$ cat config.mk
export PLATFORM = ihp-sg13g2
export DESIGN_NAME = sr_register_bank_flat
export DESIGN_NICKNAME = d
export VERILOG_FILES = /design/src/rtl/sr_register_bank_pkg.sv /design/src/rtl/sr_register_bank_if.sv /design/src/rtl/sr_register_bank_cell.sv /design/src/rtl/sr_register_bank.sv /design/src/flat_wrapper.sv
export SDC_FILE = /design/constraint.sdc
export NUM_CORES = 1
export LEC_CHECK = 0
export ABC_AREA = 1
export BUFFER_PORTS_ARGS = -buffer_cell sg13g2_buf_2
export CAP_MARGIN = 5
export CORE_MARGIN = 20
export CORE_UTILIZATION = 52
export DETAILED_ROUTE_END_ITERATION = 6
export PLACE_DENSITY = 0.82
export SYNTH_ARGS = -nofsm -noshare
export SYNTH_HDL_FRONTEND = slang
export SYNTH_HIERARCHICAL = 1
export SYNTH_SLANG_ARGS = --single-unit
export TNS_END_PERCENT = 50
$ cat constraint.sdc
create_clock -name clock_pulse -period 1.3 [get_ports clock_pulse]
set_input_delay 0.13 -clock clock_pulse [delete_from_list [all_inputs] [get_ports clock_pulse]]
set_output_delay 0.13 -clock clock_pulse [all_outputs]
set_load 0.03 [all_outputs]
$ cat src/rtl/sr_register_bank_pkg.sv
// Shared types and next-state rule for the SR register bank.
// The same rule drives the storage cells and the bound checker.
package sr_bank_pkg;

  typedef enum logic [1:0] {
    SR_HOLD      = 2'b00,
    SR_SET_DOM   = 2'b01,
    SR_RESET_DOM = 2'b10,
    SR_TOGGLE    = 2'b11
  } sr_mode_e;

  // Single-channel next state; the s=r=1 case is resolved by mode, never X.
  function automatic logic sr_next(input logic q, input logic s, input logic r,
                                   input sr_mode_e mode);
    logic n;
    case ({s, r})
      2'b00:   n = q;
      2'b01:   n = 1'b0;
      2'b10:   n = 1'b1;
      default: begin
        case (mode)
          SR_HOLD:      n = q;
          SR_SET_DOM:   n = 1'b1;
          SR_RESET_DOM: n = 1'b0;
          default:      n = ~q;
        endcase
      end
    endcase
    return n;
  endfunction

endpackage

$ cat src/rtl/sr_register_bank_if.sv
// Request/status bundle of the SR register bank.
interface sr_register_bank_if #(
  parameter int WIDTH = 8,
  parameter int CNT_W = 8
);
  import sr_bank_pkg::*;

  logic             enable;
  logic [WIDTH-1:0] s;
  logic [WIDTH-1:0] r;
  sr_mode_e         mode;
  logic             clear_err;
  logic [WIDTH-1:0] q;
  logic [WIDTH-1:0] q_bar;
  logic [WIDTH-1:0] conflict_now;
  logic             conflict_flag;
  logic [CNT_W-1:0] conflict_cnt;

  modport master (
    output enable, s, r, mode, clear_err,
    input  q, q_bar, conflict_now, conflict_flag, conflict_cnt
  );

  modport slave (
    input  enable, s, r, mode, clear_err,
    output q, q_bar, conflict_now, conflict_flag, conflict_cnt
  );
endinterface

$ cat src/rtl/sr_register_bank_cell.sv
// One SR channel: q and q_bar are separate flops fed from the same next state,
// so q_bar is registered yet can never drift from ~q.
module sr_cell
  import sr_bank_pkg::*;
#(
  parameter logic RST_VAL = 1'b0
) (
  input  logic     clk_i,
  input  logic     rst_n_i,
  input  logic     en_i,
  input  logic     s_i,
  input  logic     r_i,
  input  sr_mode_e mode_i,
  output logic     q_o,
  output logic     q_bar_o
);

  logic q_q, q_d;
  logic qb_q;

  always_comb begin
    q_d = q_q;
    if (en_i) q_d = sr_next(q_q, s_i, r_i, mode_i);
  end

  always_ff @(posedge clk_i) begin
    if (!rst_n_i) begin
      q_q  <= RST_VAL;
      qb_q <= ~RST_VAL;
    end else begin
      q_q  <= q_d;
      qb_q <= ~q_d;
    end
  end

  assign q_o     = q_q;
  assign q_bar_o = qb_q;

endmodule

$ cat src/rtl/sr_register_bank.sv
// WIDTH-channel SR storage bank with runtime conflict policy and a
// saturating conflict counter plus sticky flag for status logic.
module sr_register_bank
  import sr_bank_pkg::*;
#(
  parameter int               WIDTH       = 8,
  parameter int               CNT_W       = 8,
  parameter logic [WIDTH-1:0] RESET_VALUE = '0
) (
  input logic              clock_pulse,
  input logic              reset_n,
  sr_register_bank_if.slave bus
);

  localparam logic [CNT_W-1:0] CNT_MAX = '1;

  logic             en_w;
  logic [WIDTH-1:0] s_w, r_w, q_w, qb_w, cnow_w;
  sr_mode_e         mode_w;
  logic             conflict_cyc;

  logic [CNT_W-1:0] cnt_q, cnt_d;
  logic             flag_q, flag_d;

  assign en_w   = bus.enable;
  assign s_w    = bus.s;
  assign r_w    = bus.r;
  assign mode_w = bus.mode;

  for (genvar i = 0; i < WIDTH; i++) begin : g_cell
    sr_cell #(.RST_VAL(RESET_VALUE[i])) u_cell (
      .clk_i   (clock_pulse),
      .rst_n_i (reset_n),
      .en_i    (en_w),
      .s_i     (s_w[i]),
      .r_i     (r_w[i]),
      .mode_i  (mode_w),
      .q_o     (q_w[i]),
      .q_bar_o (qb_w[i])
    );
  end

  assign cnow_w       = {WIDTH{en_w}} & s_w & r_w;
  assign conflict_cyc = |cnow_w;

  // A conflict on the same edge as clear_err wins: the fresh event is kept.
  always_comb begin
    cnt_d  = cnt_q;
    flag_d = flag_q;
    if (conflict_cyc) begin
      flag_d = 1'b1;
      if (bus.clear_err)        cnt_d = CNT_W'(1);
      else if (cnt_q != CNT_MAX) cnt_d = cnt_q + CNT_W'(1);
    end else if (bus.clear_err) begin
      flag_d = 1'b0;
      cnt_d  = '0;
    end
  end

  always_ff @(posedge clock_pulse) begin
    if (!reset_n) begin
      cnt_q  <= '0;
      flag_q <= 1'b0;
    end else begin
      cnt_q  <= cnt_d;
      flag_q <= flag_d;
    end
  end

  assign bus.q             = q_w;
  assign bus.q_bar         = qb_w;
  assign bus.conflict_now  = cnow_w;
  assign bus.conflict_flag = flag_q;
  assign bus.conflict_cnt  = cnt_q;

endmodule
$ cat src/flat_wrapper.sv
// flat-port wrapper written by rule: the top's interface ports become plain ports
module sr_register_bank_flat import sr_bank_pkg::*;
#(
  parameter int               WIDTH       = 8,
  parameter int               CNT_W       = 8,
  parameter logic [WIDTH-1:0] RESET_VALUE = '0
)
  (clock_pulse, reset_n, bus_enable, bus_s, bus_r, bus_mode, bus_clear_err, bus_q, bus_q_bar, bus_conflict_now, bus_conflict_flag, bus_conflict_cnt);
  sr_register_bank_if #(.WIDTH(WIDTH), .CNT_W(CNT_W)) bus_i ();
  input logic clock_pulse;
  input logic reset_n;
  input wire logic [$bits(bus_i.enable)-1:0] bus_enable;
  input wire logic [$bits(bus_i.s)-1:0] bus_s;
  input wire logic [$bits(bus_i.r)-1:0] bus_r;
  input wire logic [$bits(bus_i.mode)-1:0] bus_mode;
  input wire logic [$bits(bus_i.clear_err)-1:0] bus_clear_err;
  output wire logic [$bits(bus_i.q)-1:0] bus_q;
  output wire logic [$bits(bus_i.q_bar)-1:0] bus_q_bar;
  output wire logic [$bits(bus_i.conflict_now)-1:0] bus_conflict_now;
  output wire logic [$bits(bus_i.conflict_flag)-1:0] bus_conflict_flag;
  output wire logic [$bits(bus_i.conflict_cnt)-1:0] bus_conflict_cnt;
  assign bus_i.enable = bus_enable;
  assign bus_i.s = bus_s;
  assign bus_i.r = bus_r;
  assign bus_i.mode = bus_mode;
  assign bus_i.clear_err = bus_clear_err;
  assign bus_q = bus_i.q;
  assign bus_q_bar = bus_i.q_bar;
  assign bus_conflict_now = bus_i.conflict_now;
  assign bus_conflict_flag = bus_i.conflict_flag;
  assign bus_conflict_cnt = bus_i.conflict_cnt;
  sr_register_bank #(.WIDTH(WIDTH), .CNT_W(CNT_W), .RESET_VALUE(RESET_VALUE)) u_core (.clock_pulse(clock_pulse), .reset_n(reset_n), .bus(bus_i));
endmodule
# Yosys cells after proc, flatten, opt, wreduce, memory -nomap -nowiden
# Cells that the tools add are included.
# totals
reg_bits,25
latchBits,0
mem_bits_rw,0
romBits,0
inputBits,22
output_inout_bits,33
wordCells,99
mem_count,0
# classes
addsub,1
multipliers,0
n_div,0
magnitude_cmp,0
n_eq_ne,19
n_shift,0
mux,30
n_bitwise,18
reduce_logical,13
# op_table
cell,n
case mux 1 bit (3 select lines),16
2-to-1 mux 8 bit,4
equality test 2 x 1 -> 1 bit (second input constant),9
equality test 2 bit (second input constant),9
logical NOT 2 bit,9
AND 8 bit,2
NOT 1 bit,16
2-to-1 mux 1 bit,10
adder 8 x 1 -> 8 bit (second input constant),1
inequality test 8 bit (second input constant),1
OR reduction 8 bit,1
nonzero test 2 bit,2
AND reduction 2 bit,1

# Depth between registers and ports, before layout
# Gate-level depths: netlist of the first run.
# depth
depth_word,5
mapped_depth,8
ltp_nobuf,8

# By module
# Netlist of the first run, hierarchy kept.
# by_module_without_submodules
module,instances,cells_per_inst,area_each_um2,seq_area_each_um2
sr_cell,8,13,210.5,98.0
sr_register_bank,1,83,1048.7,440.9

# Worst setup path after synthesis of the first run
# Ideal clock, no wire load.
# synth_timing
kind,register -> register
start,reg u_core.cnt_q[1] (netlist: u_core/bus.conflict_cnt[1])
end,reg u_core.cnt_q[5] (netlist: u_core/bus.conflict_cnt[5])
setup_time_ns,0.125
arrival_time_ns,0.927
t_required_ns,1.175
slack_ns,0.248
path_stages_with_launch,7
path_buffers,0
period_less_slack_ns,1.052
path_cell_list,dfrbpq_1 -> nand3_1 -> nor3_2 -> nand4_1 -> nand2_2 -> nand2_1 -> a21oi_1
# synth_via
elab_chain_cells,4
word_cells_on_any_way,7
cone_classes,add/sub: 1; eq/ne: 1; mux: 3; reduce/logical: 2
# synth_rtl
element,line_no,source
from (decl),sr_register_bank.sv:22,"logic [CNT_W-1:0] cnt_q, cnt_d;"
from (signal assigned),sr_register_bank.sv:65,cnt_q <= cnt_d;
adder 8 x 1 -> 8 bit,sr_register_bank.sv:53,else if (cnt_q != CNT_MAX) cnt_d = cnt_q + CNT_W'(1);
2-to-1 mux 8 bit,sr_register_bank.sv:53,
2-to-1 mux 8 bit,sr_register_bank.sv:52,if (bus.clear_err) cnt_d = CNT_W'(1);
2-to-1 mux 8 bit,sr_register_bank.sv:50,if (conflict_cyc) begin
# Parallel ways exist; a longest one is shown, timed or not. The select of a mux whose other input is x is not followed.
# A chain may end at the register's enable or synchronous reset.

# Final worst setup path of the first run
# layout_timing
start,reg u_core.cnt_q[0] (netlist: u_core/bus.conflict_cnt[0])
end,reg u_core.cnt_q[0] (netlist: u_core/bus.conflict_cnt[0])
# Same word-level chain as after synthesis.

==> results.py, run 1 <==
metrics = {
    "status": {
        "status": "finished, final reports clean",
    },
    "global_routing": {
        "grt_pass1_wl_mm": 8.22,
        "grt_pass1_vias": 1306,
        "busiest_layer": "Metal2",
        "use_metal4_pct": 0,
        "antenna_found_initial": 0,
        "grt_usage_pct": 6.07,
        "grtUsagemetal3_pct": 8.71,
        "overflow": 0,
        "grt_util_metal2_pct": 16.6,
        "grt_max_degree": 9,
    },
    "synth": {
        "ys_seq_elements": 25,
        "synth.avg_cell_area_sq_um": 14.6,
        "synth_area_leaders": "dfrbpq_1 45%, nand2_2 10%, nand2_1 8.8%",
        "yosys_warnings": 12,
        "synth.distinct_cells": 21,
        "synth_top_area_cell": "dfrbpq_1",
        "synth_top_area_share_pct": 44.8,
        "syn_inst": 187,
        "synth.cell_area_sq_um": 2730,
        "seq_area_frac_synth_pct": 44.8,
    },
    "finish": {
        "final_area_sq_um": 3480,
        "fin_util_pct": 71.0,
        "drive_gt1_share_pct": 41.2,
        "final_common_cell": "buf_2",
        "nNetsFinal": 293,
        "diodes": 0,
        "final_cell_mix": "55 x buf_2, 33 x nand2_1, 25 x nand2_2, 25 x dfrbpq_1, 25 x tiehi",
        "syn2layout_area_growth_pct": 27.4,
    },
    "timing": {
        "slew_headroom_pct": 89.8,
        "drv_slew": 0,
        "skew_ns": 0.00596,
        "timing.fmax_mhz": 963,
        "timing_worst_slew_pin_value_ns": 0.256,
        "drv_fanout": 0,
        "hold_viol_final": 0,
        "period_minus_slack_ns": 1.04,
        "hold_ws_ns": 0.0881,
        "rsz0062_at_grt": "no",
        "setup_ws_ns": 0.261,
        "finalSetupViolCount": 0,
        "period_share_pct": 79.9,
        "setup-tns-final_ns": 0,
    },
    "worst_setup_path": {
        "worstPathMaxFanout": 7,
        "reg2reg_setup_slack_ns": 0.26,
        "crit_type": "reg2reg",
        "critPathCaptureType": "flop",
        "cpMaxStageDelayCell": "dfrbpq_1",
        "cp.arrival_ns": 1.11,
        "slowest_delay_ns": 0.23,
        "required_ns": 1.37,
        "critical_path.cell_chain": "nand3_1, nor3_2, nand4_1, nand2_2, nand2_1, a21oi_1",
        "crit_path_start_kind": "flop",
    },
    "power_and_ir_drop": {
        "power_leakage_nw": 101,
        "internal_power_mw": 1.30,
        "p_sw_mw": 0.332,
        "powerDensity_nw_per_um2": 469,
        "p_clk_share_pct": 19.3,
        "p_comb_share_pct": 15.3,
        "seqPwrFrac_pct": 65.4,
        "p_sw_share_pct": 20.3,
        "ir_drop_v": 0.00443,
    },
    "place": {
        "io_buffers": 54,
        "place_area_sq_um": 3390,
        "post-place-ws_ns": 0.0947,
        "dp_hpwl_mm": 4.48,
        "gp_congestion": 0.524,
    },
    "clock_tree": {
        "ctsResizeCount": 0,
        "clockBufferDepth": 2,
        "cts.sinks": 25,
        "numCtsBuffers": 5,
        "cts_tree": "done",
        "cts_root_buf": "buf_4",
        "cts_hold_buf": 0,
        "path_clk_slew_ns": 0.05,
        "cts_max_level": 2,
        "clkLatencyLatePin_ns": 0.20,
        "cts_setup_buffers": 0,
    },
    "routing": {
        "wirelength_mm": 5.46,
        "vias_per_cell": 4.94,
        "antenna_left": 0,
        "drcViolationCount": 0,
        "drtIter0Drc": 59,
        "post_drt_wl_per_cell_microns": 20.1,
        "vias": 1344,
        "dr.pass1.iters": 4,
    },
    "floorplan": {
        "dieArea_sq_um": 12700,
        "die_h_microns": 112,
        "rows": 18,
        "initial_core_util_pct": 55.8,
        "core_sq_um": 4900,
        "dieWidth_microns": 112,
        "io_pins": 55,
        "tap_cells": 0,
    },
    "job": {
        "cap_violations": 0,
    },
    "min_path": {
        "holdCritPathClass": "in2reg",
    },
}
[Yosys cell counts (all sizes together)]
cell type / instances
nand4: 1
or2: 8
o21ai: 1
nand2: 58
nor3: 1
nand3: 12
and2: 1
a21oi: 25
nor2: 8
xnor2: 2
nand2b: 19
tiehi: 9
xor2: 1
inv: 14
nor2b: 2
dfrbpq: 25
[through the flow]
| stage | std cells | total power, mW |
|---|---|---|
| floorplan | 203 | 1.23 |
| global placement | 264 | 1.33 |
| detailed placement | 264 | 1.33 |
| CTS | 272 | 1.65 |
| global route | 272 | 1.70 |
| finish | 272 | 1.63 |
[sequential cells by signal, summed over array words and instances, names as in the netlist]
name                          count
u_core/bus.conflict_cnt           8
u_core/g_cell.u_cell/q_bar_o      8
u_core/g_cell.u_cell/q_o          8
u_core/bus.conflict_flag          1
[kinds of logic (layout without fill, tap and decap cells)]
kind of cell           count (synthesis)  count (layout)  share of synthesized area, %
buffers and inverters                 14              83                          2.79
AO/OA/AOI/OAI                         26              26                          10.2
other                                  9              25                          2.39
XOR/XNOR                               3               3                          1.59
flip-flops                            25              25                          44.8
AND/OR/NAND/NOR                      110             110                          38.2
[critical path: cells and delay by family, from the launching register on]
family           cells  cell delay, ns
flip-flops           1            0.23
AND/OR/NAND/NOR      5            0.62
AO/OA/AOI/OAI        1            0.06
[worst paths after layout]
check / depth (start not counted) / to / from
max: 6 / u_core/bus.conflict_cnt[0]$_SDFFE_PN0P_ / u_core/bus.conflict_cnt[0]$_SDFFE_PN0P_
min: 2 / u_core/g_cell[2].u_cell/q_o$_SDFF_PN0_ / bus_r[2]
max reg2reg: 6 / u_core/bus.conflict_cnt[0]$_SDFFE_PN0P_ / u_core/bus.conflict_cnt[0]$_SDFFE_PN0P_
min reg2reg: 2 / u_core/bus.conflict_cnt[4]$_SDFFE_PN0P_ / u_core/bus.conflict_cnt[4]$_SDFFE_PN0P_
[cell type report]
cell class | count | area (sq um)
inverter | 14 | 76.2
clock buffer | 5 | 72.6
clock inverter | 3 | 16.3
multi-input combinational | 139 | 1370
fill | 281 | 1420
sequential | 25 | 1220
tie | 25 | 181
timing repair buffer | 61 | 543
[layer usage]
| metal | up-vias | wire (microns) |
|---|---|---|
| Metal3 | 29 | 2190 |
| Metal1 | 754 | - |
| Metal4 | 0 | 129 |
| Metal5 | - | 0 |
| Metal2 | 561 | 3140 |
[power by group through the flow]
| stage | sequential (mW) | combinational [mW] | clock, mW |
|---|---|---|---|
| final | 1.07 | 0.249 | 0.315 |
| after global routing | 1.07 | 0.273 | 0.356 |
| after CTS | 1.07 | 0.250 | 0.328 |
| after detailed placement | 1.08 | 0.250 | 0 |
| after global placement | 1.08 | 0.247 | 0 |
| after floorplan | 1.11 | 0.117 | 0 |
Power figures use the tool's default switching activity.
==> run 2: changes to the inputs <==
- clock period: 1.3 -> 1 ns (I/O delays scaled with it)
==> results.py, run 2 (synthesized netlist as in run 1, its figures left out) <==
metrics = {
    "place": {
        "io_buffers": 54,
        "dp_hpwl_mm": 4.54,
        "gp_congestion": 0.528,
    },
    "timing": {
        "finalSetupViolCount": 0,
        "drv_fanout": 0,
        "rsz0062_at_grt": "yes",
        "drv_slew": 0,
        "period_share_pct": 97.7,
        "timing_worst_slew_pin_value_ns": 0.176,
        "hold_viol_final": 0,
        "period_minus_slack_ns": 0.977,
        "slew_headroom_pct": 93.0,
        "timing.fmax_mhz": 1020,
        "hold_ws_ns": 0.0543,
        "setup-tns-final_ns": 0,
        "skew_ns": 0.00511,
    },
    "floorplan": {
        "die_h_microns": 112,
        "core_sq_um": 4900,
        "io_pins": 55,
        "initial_core_util_pct": 55.8,
        "dieArea_sq_um": 12700,
        "rows": 18,
        "tap_cells": 0,
        "dieWidth_microns": 112,
    },
    "min_path": {
        "holdCritPathClass": "in2reg",
    },
    "worst_setup_path": {
        "cp.arrival_ns": 1.04,
        "crit_path_start_kind": "flop",
        "critPathCaptureType": "flop",
        "crit_type": "reg2reg",
        "worstPathMaxFanout": 7,
        "required_ns": 1.07,
    },
    "clock_tree": {
        "path_clk_slew_ns": 0.05,
        "cts_max_level": 2,
        "cts.sinks": 25,
        "clkLatencyLatePin_ns": 0.20,
        "clockBufferDepth": 2,
        "cts_tree": "done",
        "numCtsBuffers": 5,
        "cts_root_buf": "buf_4",
        "cts_hold_buf": 0,
    },
    "routing": {
        "drtIter0Drc": 58,
        "dr.pass1.iters": 4,
        "post_drt_wl_per_cell_microns": 19.5,
        "vias_per_cell": 4.70,
        "drcViolationCount": 0,
        "wirelength_mm": 5.54,
        "antenna_left": 0,
        "vias": 1334,
    },
    "global_routing": {
        "grt_pass1_vias": 1397,
        "grt_pass1_wl_mm": 8.61,
        "grt_usage_pct": 6.21,
        "grt_max_degree": 9,
        "antenna_found_initial": 0,
        "overflow": 0,
    },
    "job": {
        "cap_violations": 0,
    },
    "power_and_ir_drop": {
        "ir_drop_v": 0.00391,
        "powerDensity_nw_per_um2": 596,
        "p_total_mw": 2.15,
        "power_leakage_nw": 98.8,
    },
    "finish": {
        "final_cell_mix": "55 x buf_2, 32 x nand2_1, 26 x nand2_2, 25 x tiehi, 22 x dfrbpq_1",
        "final_common_cell": "buf_2",
        "syn2layout_area_growth_pct": 32.3,
        "fin_util_pct": 73.8,
        "nNetsFinal": 305,
        "diodes": 0,
        "drive_gt1_share_pct": 41.9,
    },
    "status": {
        "status": "finished, final reports clean",
    },
}
[run 2: changes by cell type in the layout (fill, tap and decap cells not counted), moves of 2 or more]
cell      previous run  this run
buf_1                6        16
dfrbpq_2             0         3
buf_8                0         2
dfrbpq_1            25        22
[run 2: final timing paths]
kind | startpoint | end | slack, ns | cells after the start
max | u_core/bus.conflict_cnt[2]$_SDFFE_PN0P_ | u_core/bus.conflict_cnt[5]$_SDFFE_PN0P_ | 0.02 | 6
min | bus_r[1] | u_core/g_cell[1].u_cell/q_o$_SDFF_PN0_ | 0.05 | 2
max reg2reg | u_core/bus.conflict_cnt[2]$_SDFFE_PN0P_ | u_core/bus.conflict_cnt[5]$_SDFFE_PN0P_ | 0.02 | 6
min reg2reg | u_core/bus.conflict_flag$_SDFFE_PN0P_ | u_core/bus.conflict_flag$_SDFFE_PN0P_ | 0.31 | 2
[run 2: cell type report]
class / instances / area [sq um]
fillers: 251 / 1280
inverters: 14 / 76.2
repair buffers: 73 / 662
clock inverters: 3 / 16.3
multi-input cells: 139 / 1380
clock buffers: 5 / 72.6
tie cells: 25 / 181
flip-flops and latches: 25 / 1230
[run 2: routing by layer]
layer   share of wire (%)  routed length, microns  track usage (%)  vias up
Metal5                  0                       0                0        -
Metal4                1.2                      69                0        0
Metal3                 40                    2230             8.86       10
Metal2                 58                    3240             17.1      547
Metal1                  -                       -                -      777
[run 2: through the flow]
step	cells	area, sq um	setup WS (ns)
6_report	284	3610	0.0233
4_1_cts	282	3590	0.0161
3_5_place_dp	274	3500	-0.00135
2_1_floorplan	203	2850	0.0193
3_3_place_gp	274	3500	0.0408
5_1_grt	284	3610	-0.0490
[run 2: where the power goes]
| part | internal [mW] | total [mW] | switching [mW] |
|---|---|---|---|
| Combinational | 0.143 | 0.345 | 0.201 |
| Sequential | 1.37 | 1.39 | 0.0188 |
| Clock | 0.194 | 0.422 | 0.228 |
[run 2: worst max-delay path, cell delays in order, from the launching register on]
cell      delay [ns]
dfrbpq_2        0.20
nand3_1         0.11
nor3_2          0.14
nand4_1         0.14
nand2_2         0.12
nand2_1         0.08
a21oi_1         0.06
[run 2: repair_timing]
action	4_1_cts	5_1_grt
gates resized for setup	0	2
setup endpoints to repair	0	7
setup buffers	0	2
==> run 3: changes to the inputs <==
- REMOVE_ABC_BUFFERS: not set -> 1
==> results.py, run 3 (synthesized netlist as in run 1, its figures left out) <==
metrics = {
    "worst_setup_path": {
        "rr_worst_depth": 7,
        "cp.depth": 7,
        "crit_path_start_kind": "flop",
        "worstPathMaxFanout": 7,
        "critical_path.cell_chain": "nand3_1, nor3_2, nand4_1, nand2_2, buf_1, nand2_2, a21oi_1",
        "crit_family": "simple AND/OR/NAND/NOR gates",
        "timing.critical_path.buf_inv": 1,
        "critPathCaptureType": "flop",
        "slowest_delay_ns": 0.19,
        "cp.arrival_ns": 1.08,
        "worstSetupEndpoint": "u_core/bus.conflict_cnt[2]$_SDFFE_PN0P_",
        "crit-reg2reg-launch": "u_core/bus.conflict_cnt[2]$_SDFFE_PN0P_",
        "cp_common_cell": "nand2_2",
        "required_ns": 1.08,
        "crit_type": "reg2reg",
        "r2r-end": "u_core/bus.conflict_cnt[2]$_SDFFE_PN0P_",
        "crit_path_start": "u_core/bus.conflict_cnt[2]$_SDFFE_PN0P_",
        "reg2reg_setup_slack_ns": -0.001,
        "cpMaxStageDelayCell": "dfrbpq_1",
    },
    "job": {
        "cap_violations": 0,
    },
    "place": {
        "placed_cells": 279,
        "io_buffers": 54,
        "gp_congestion": 0.526,
        "dp_hpwl_mm": 4.74,
        "place_area_sq_um": 3520,
    },
    "routing": {
        "vias": 1410,
        "wirelength_mm": 5.81,
        "vias_per_cell": 4.88,
        "post_drt_wl_per_cell_microns": 20.1,
        "dr.pass1.iters": 4,
        "drtIter0Drc": 65,
        "drcViolationCount": 0,
        "antenna_left": 0,
    },
    "finish": {
        "drive_gt1_share_pct": 40.8,
        "final_cells": 289,
        "final_area_sq_um": 3630,
        "final_common_cell": "buf_2",
        "syn2layout_area_growth_pct": 32.9,
        "diodes": 0,
        "nFillCells": 256,
        "nNetsFinal": 310,
        "final_cell_mix": "57 x buf_2, 31 x nand2_1, 27 x nand2_2, 25 x tiehi, 24 x dfrbpq_1",
    },
    "global_routing": {
        "grtUsagemetal3_pct": 9.15,
        "grt_pass1_vias": 1447,
        "grt_util_metal2_pct": 19.3,
        "antenna_found_initial": 0,
        "busiest_layer": "Metal2",
        "grt_max_degree": 9,
        "grt_usage_pct": 6.78,
        "overflow": 0,
        "grt_pass1_wl_mm": 9.17,
        "use_metal4_pct": 0,
    },
    "timing": {
        "drv_fanout": 0,
        "timing_worst_slew_pin_value_ns": 0.151,
        "rsz0062_at_grt": "yes",
        "period_minus_slack_ns": 1.00,
        "skew_ns": 0.00337,
        "hold_viol_final": 0,
        "finalSetupViolCount": 1,
        "setup_ws_ns": -0.00113,
        "drv_slew": 0,
        "period_share_pct": 100,
        "slew_headroom_pct": 94.0,
        "timing.fmax_mhz": 999,
    },
    "floorplan": {
        "io_pins": 55,
        "rows": 18,
        "die_h_microns": 112,
        "initial_core_util_pct": 55.8,
        "dieWidth_microns": 112,
        "tap_cells": 0,
        "core_sq_um": 4900,
        "dieArea_sq_um": 12700,
    },
    "clock_tree": {
        "cts.sinks": 25,
        "cts_tree": "done",
        "clkLatencyLatePin_ns": 0.20,
        "cts_root_buf": "buf_4",
        "clockBufferDepth": 2,
        "path_clk_slew_ns": 0.05,
        "numCtsBuffers": 5,
        "cts_max_level": 2,
    },
    "status": {
        "status": "complete, but fails checks",
        "violations": "negative setup slack",
    },
    "power_and_ir_drop": {
        "p_total_mw": 2.15,
        "power_leakage_nw": 97.9,
        "ir_drop_v": 0.00411,
        "powerDensity_nw_per_um2": 593,
    },
    "min_path": {
        "holdCritPathClass": "in2reg",
    },
}
run 3: cell count changes in the layout (fill, tap and decap cells not counted):
cell / previous run / this run
nand2_2: 26 / 27
buf_1: 16 / 20
buf_2: 55 / 57
nand2_1: 32 / 31
dfrbpq_1: 22 / 24
buf_8: 2 / 1
a21oi_1: 16 / 17
dfrbpq_2: 3 / 1
a21oi_2: 9 / 8
run 3: stage by stage:
step / utilization, % / worst slack, ns / setup TNS, ns / hold WS (ns)
floorplan: - / -0.0517 / -0.382 / 0.176
global placement: 71.9 / 0.00624 / 0 / 0.262
global route: 74.1 / -0.0640 / -0.267 / 0.0419
CTS: 73.8 / 0.00902 / 0 / 0.0500
detailed placement: 71.9 / -0.0152 / -0.0529 / 0.266
finish: 74.1 / -0.00113 / -0.00113 / 0.0547
run 3: how the worst min path moves through the flow:
stage                        start                                endpoint  cells past startpoint
after global routing      bus_r[2]  u_core/g_cell[2].u_cell/q_o$_SDFF_PN0_                      2
after floorplan           bus_r[0]  u_core/g_cell[0].u_cell/q_o$_SDFF_PN0_                      1
final                     bus_r[2]  u_core/g_cell[2].u_cell/q_o$_SDFF_PN0_                      2
after CTS                 bus_r[2]  u_core/g_cell[2].u_cell/q_o$_SDFF_PN0_                      2
after global placement    bus_r[7]  u_core/g_cell[7].u_cell/q_o$_SDFF_PN0_                      2
after detailed placement  bus_r[2]  u_core/g_cell[2].u_cell/q_o$_SDFF_PN0_                      2
run 3: metal layers:
metal	routed length, microns	vias to the layer above
Metal5	0	-
Metal4	168	0
Metal3	2220	27
Metal2	3410	598
Metal1	-	785
run 3: layout make-up:
class	count	area (sq um)	area share, %
tie cells	25	181	5.00
repair buffers	78	686	18.9
multi-input cells	139	1370	37.8
inverters	14	76.2	2.10
clock buffers	5	72.6	2.00
flip-flops and latches	25	1230	33.8
clock inverters	3	16.3	0.450
run 3: power by group:
| part | total (mW) | internal, mW | switching (mW) |
|---|---|---|---|
| combinational | 0.347 | 0.143 | 0.204 |
| clock | 0.419 | 0.194 | 0.225 |
| sequential | 1.39 | 1.37 | 0.0193 |
run 3: timing repair:
item,4_1_cts,5_1_grt
gates resized for setup,0,3
gates cloned,0,0
hold endpoints to repair,0,0
hold buffers,0,0
setup endpoints to repair,1,8
setup buffers,1,1
pin swaps,2,1
run 3: worst reg2reg max path, stage delays in order (launching register included):
cell	delay, ns
dfrbpq_1	0.19
nand3_1	0.11
nor3_2	0.12
nand4_1	0.14
nand2_2	0.12
buf_1	0.10
nand2_2	0.04
a21oi_1	0.06
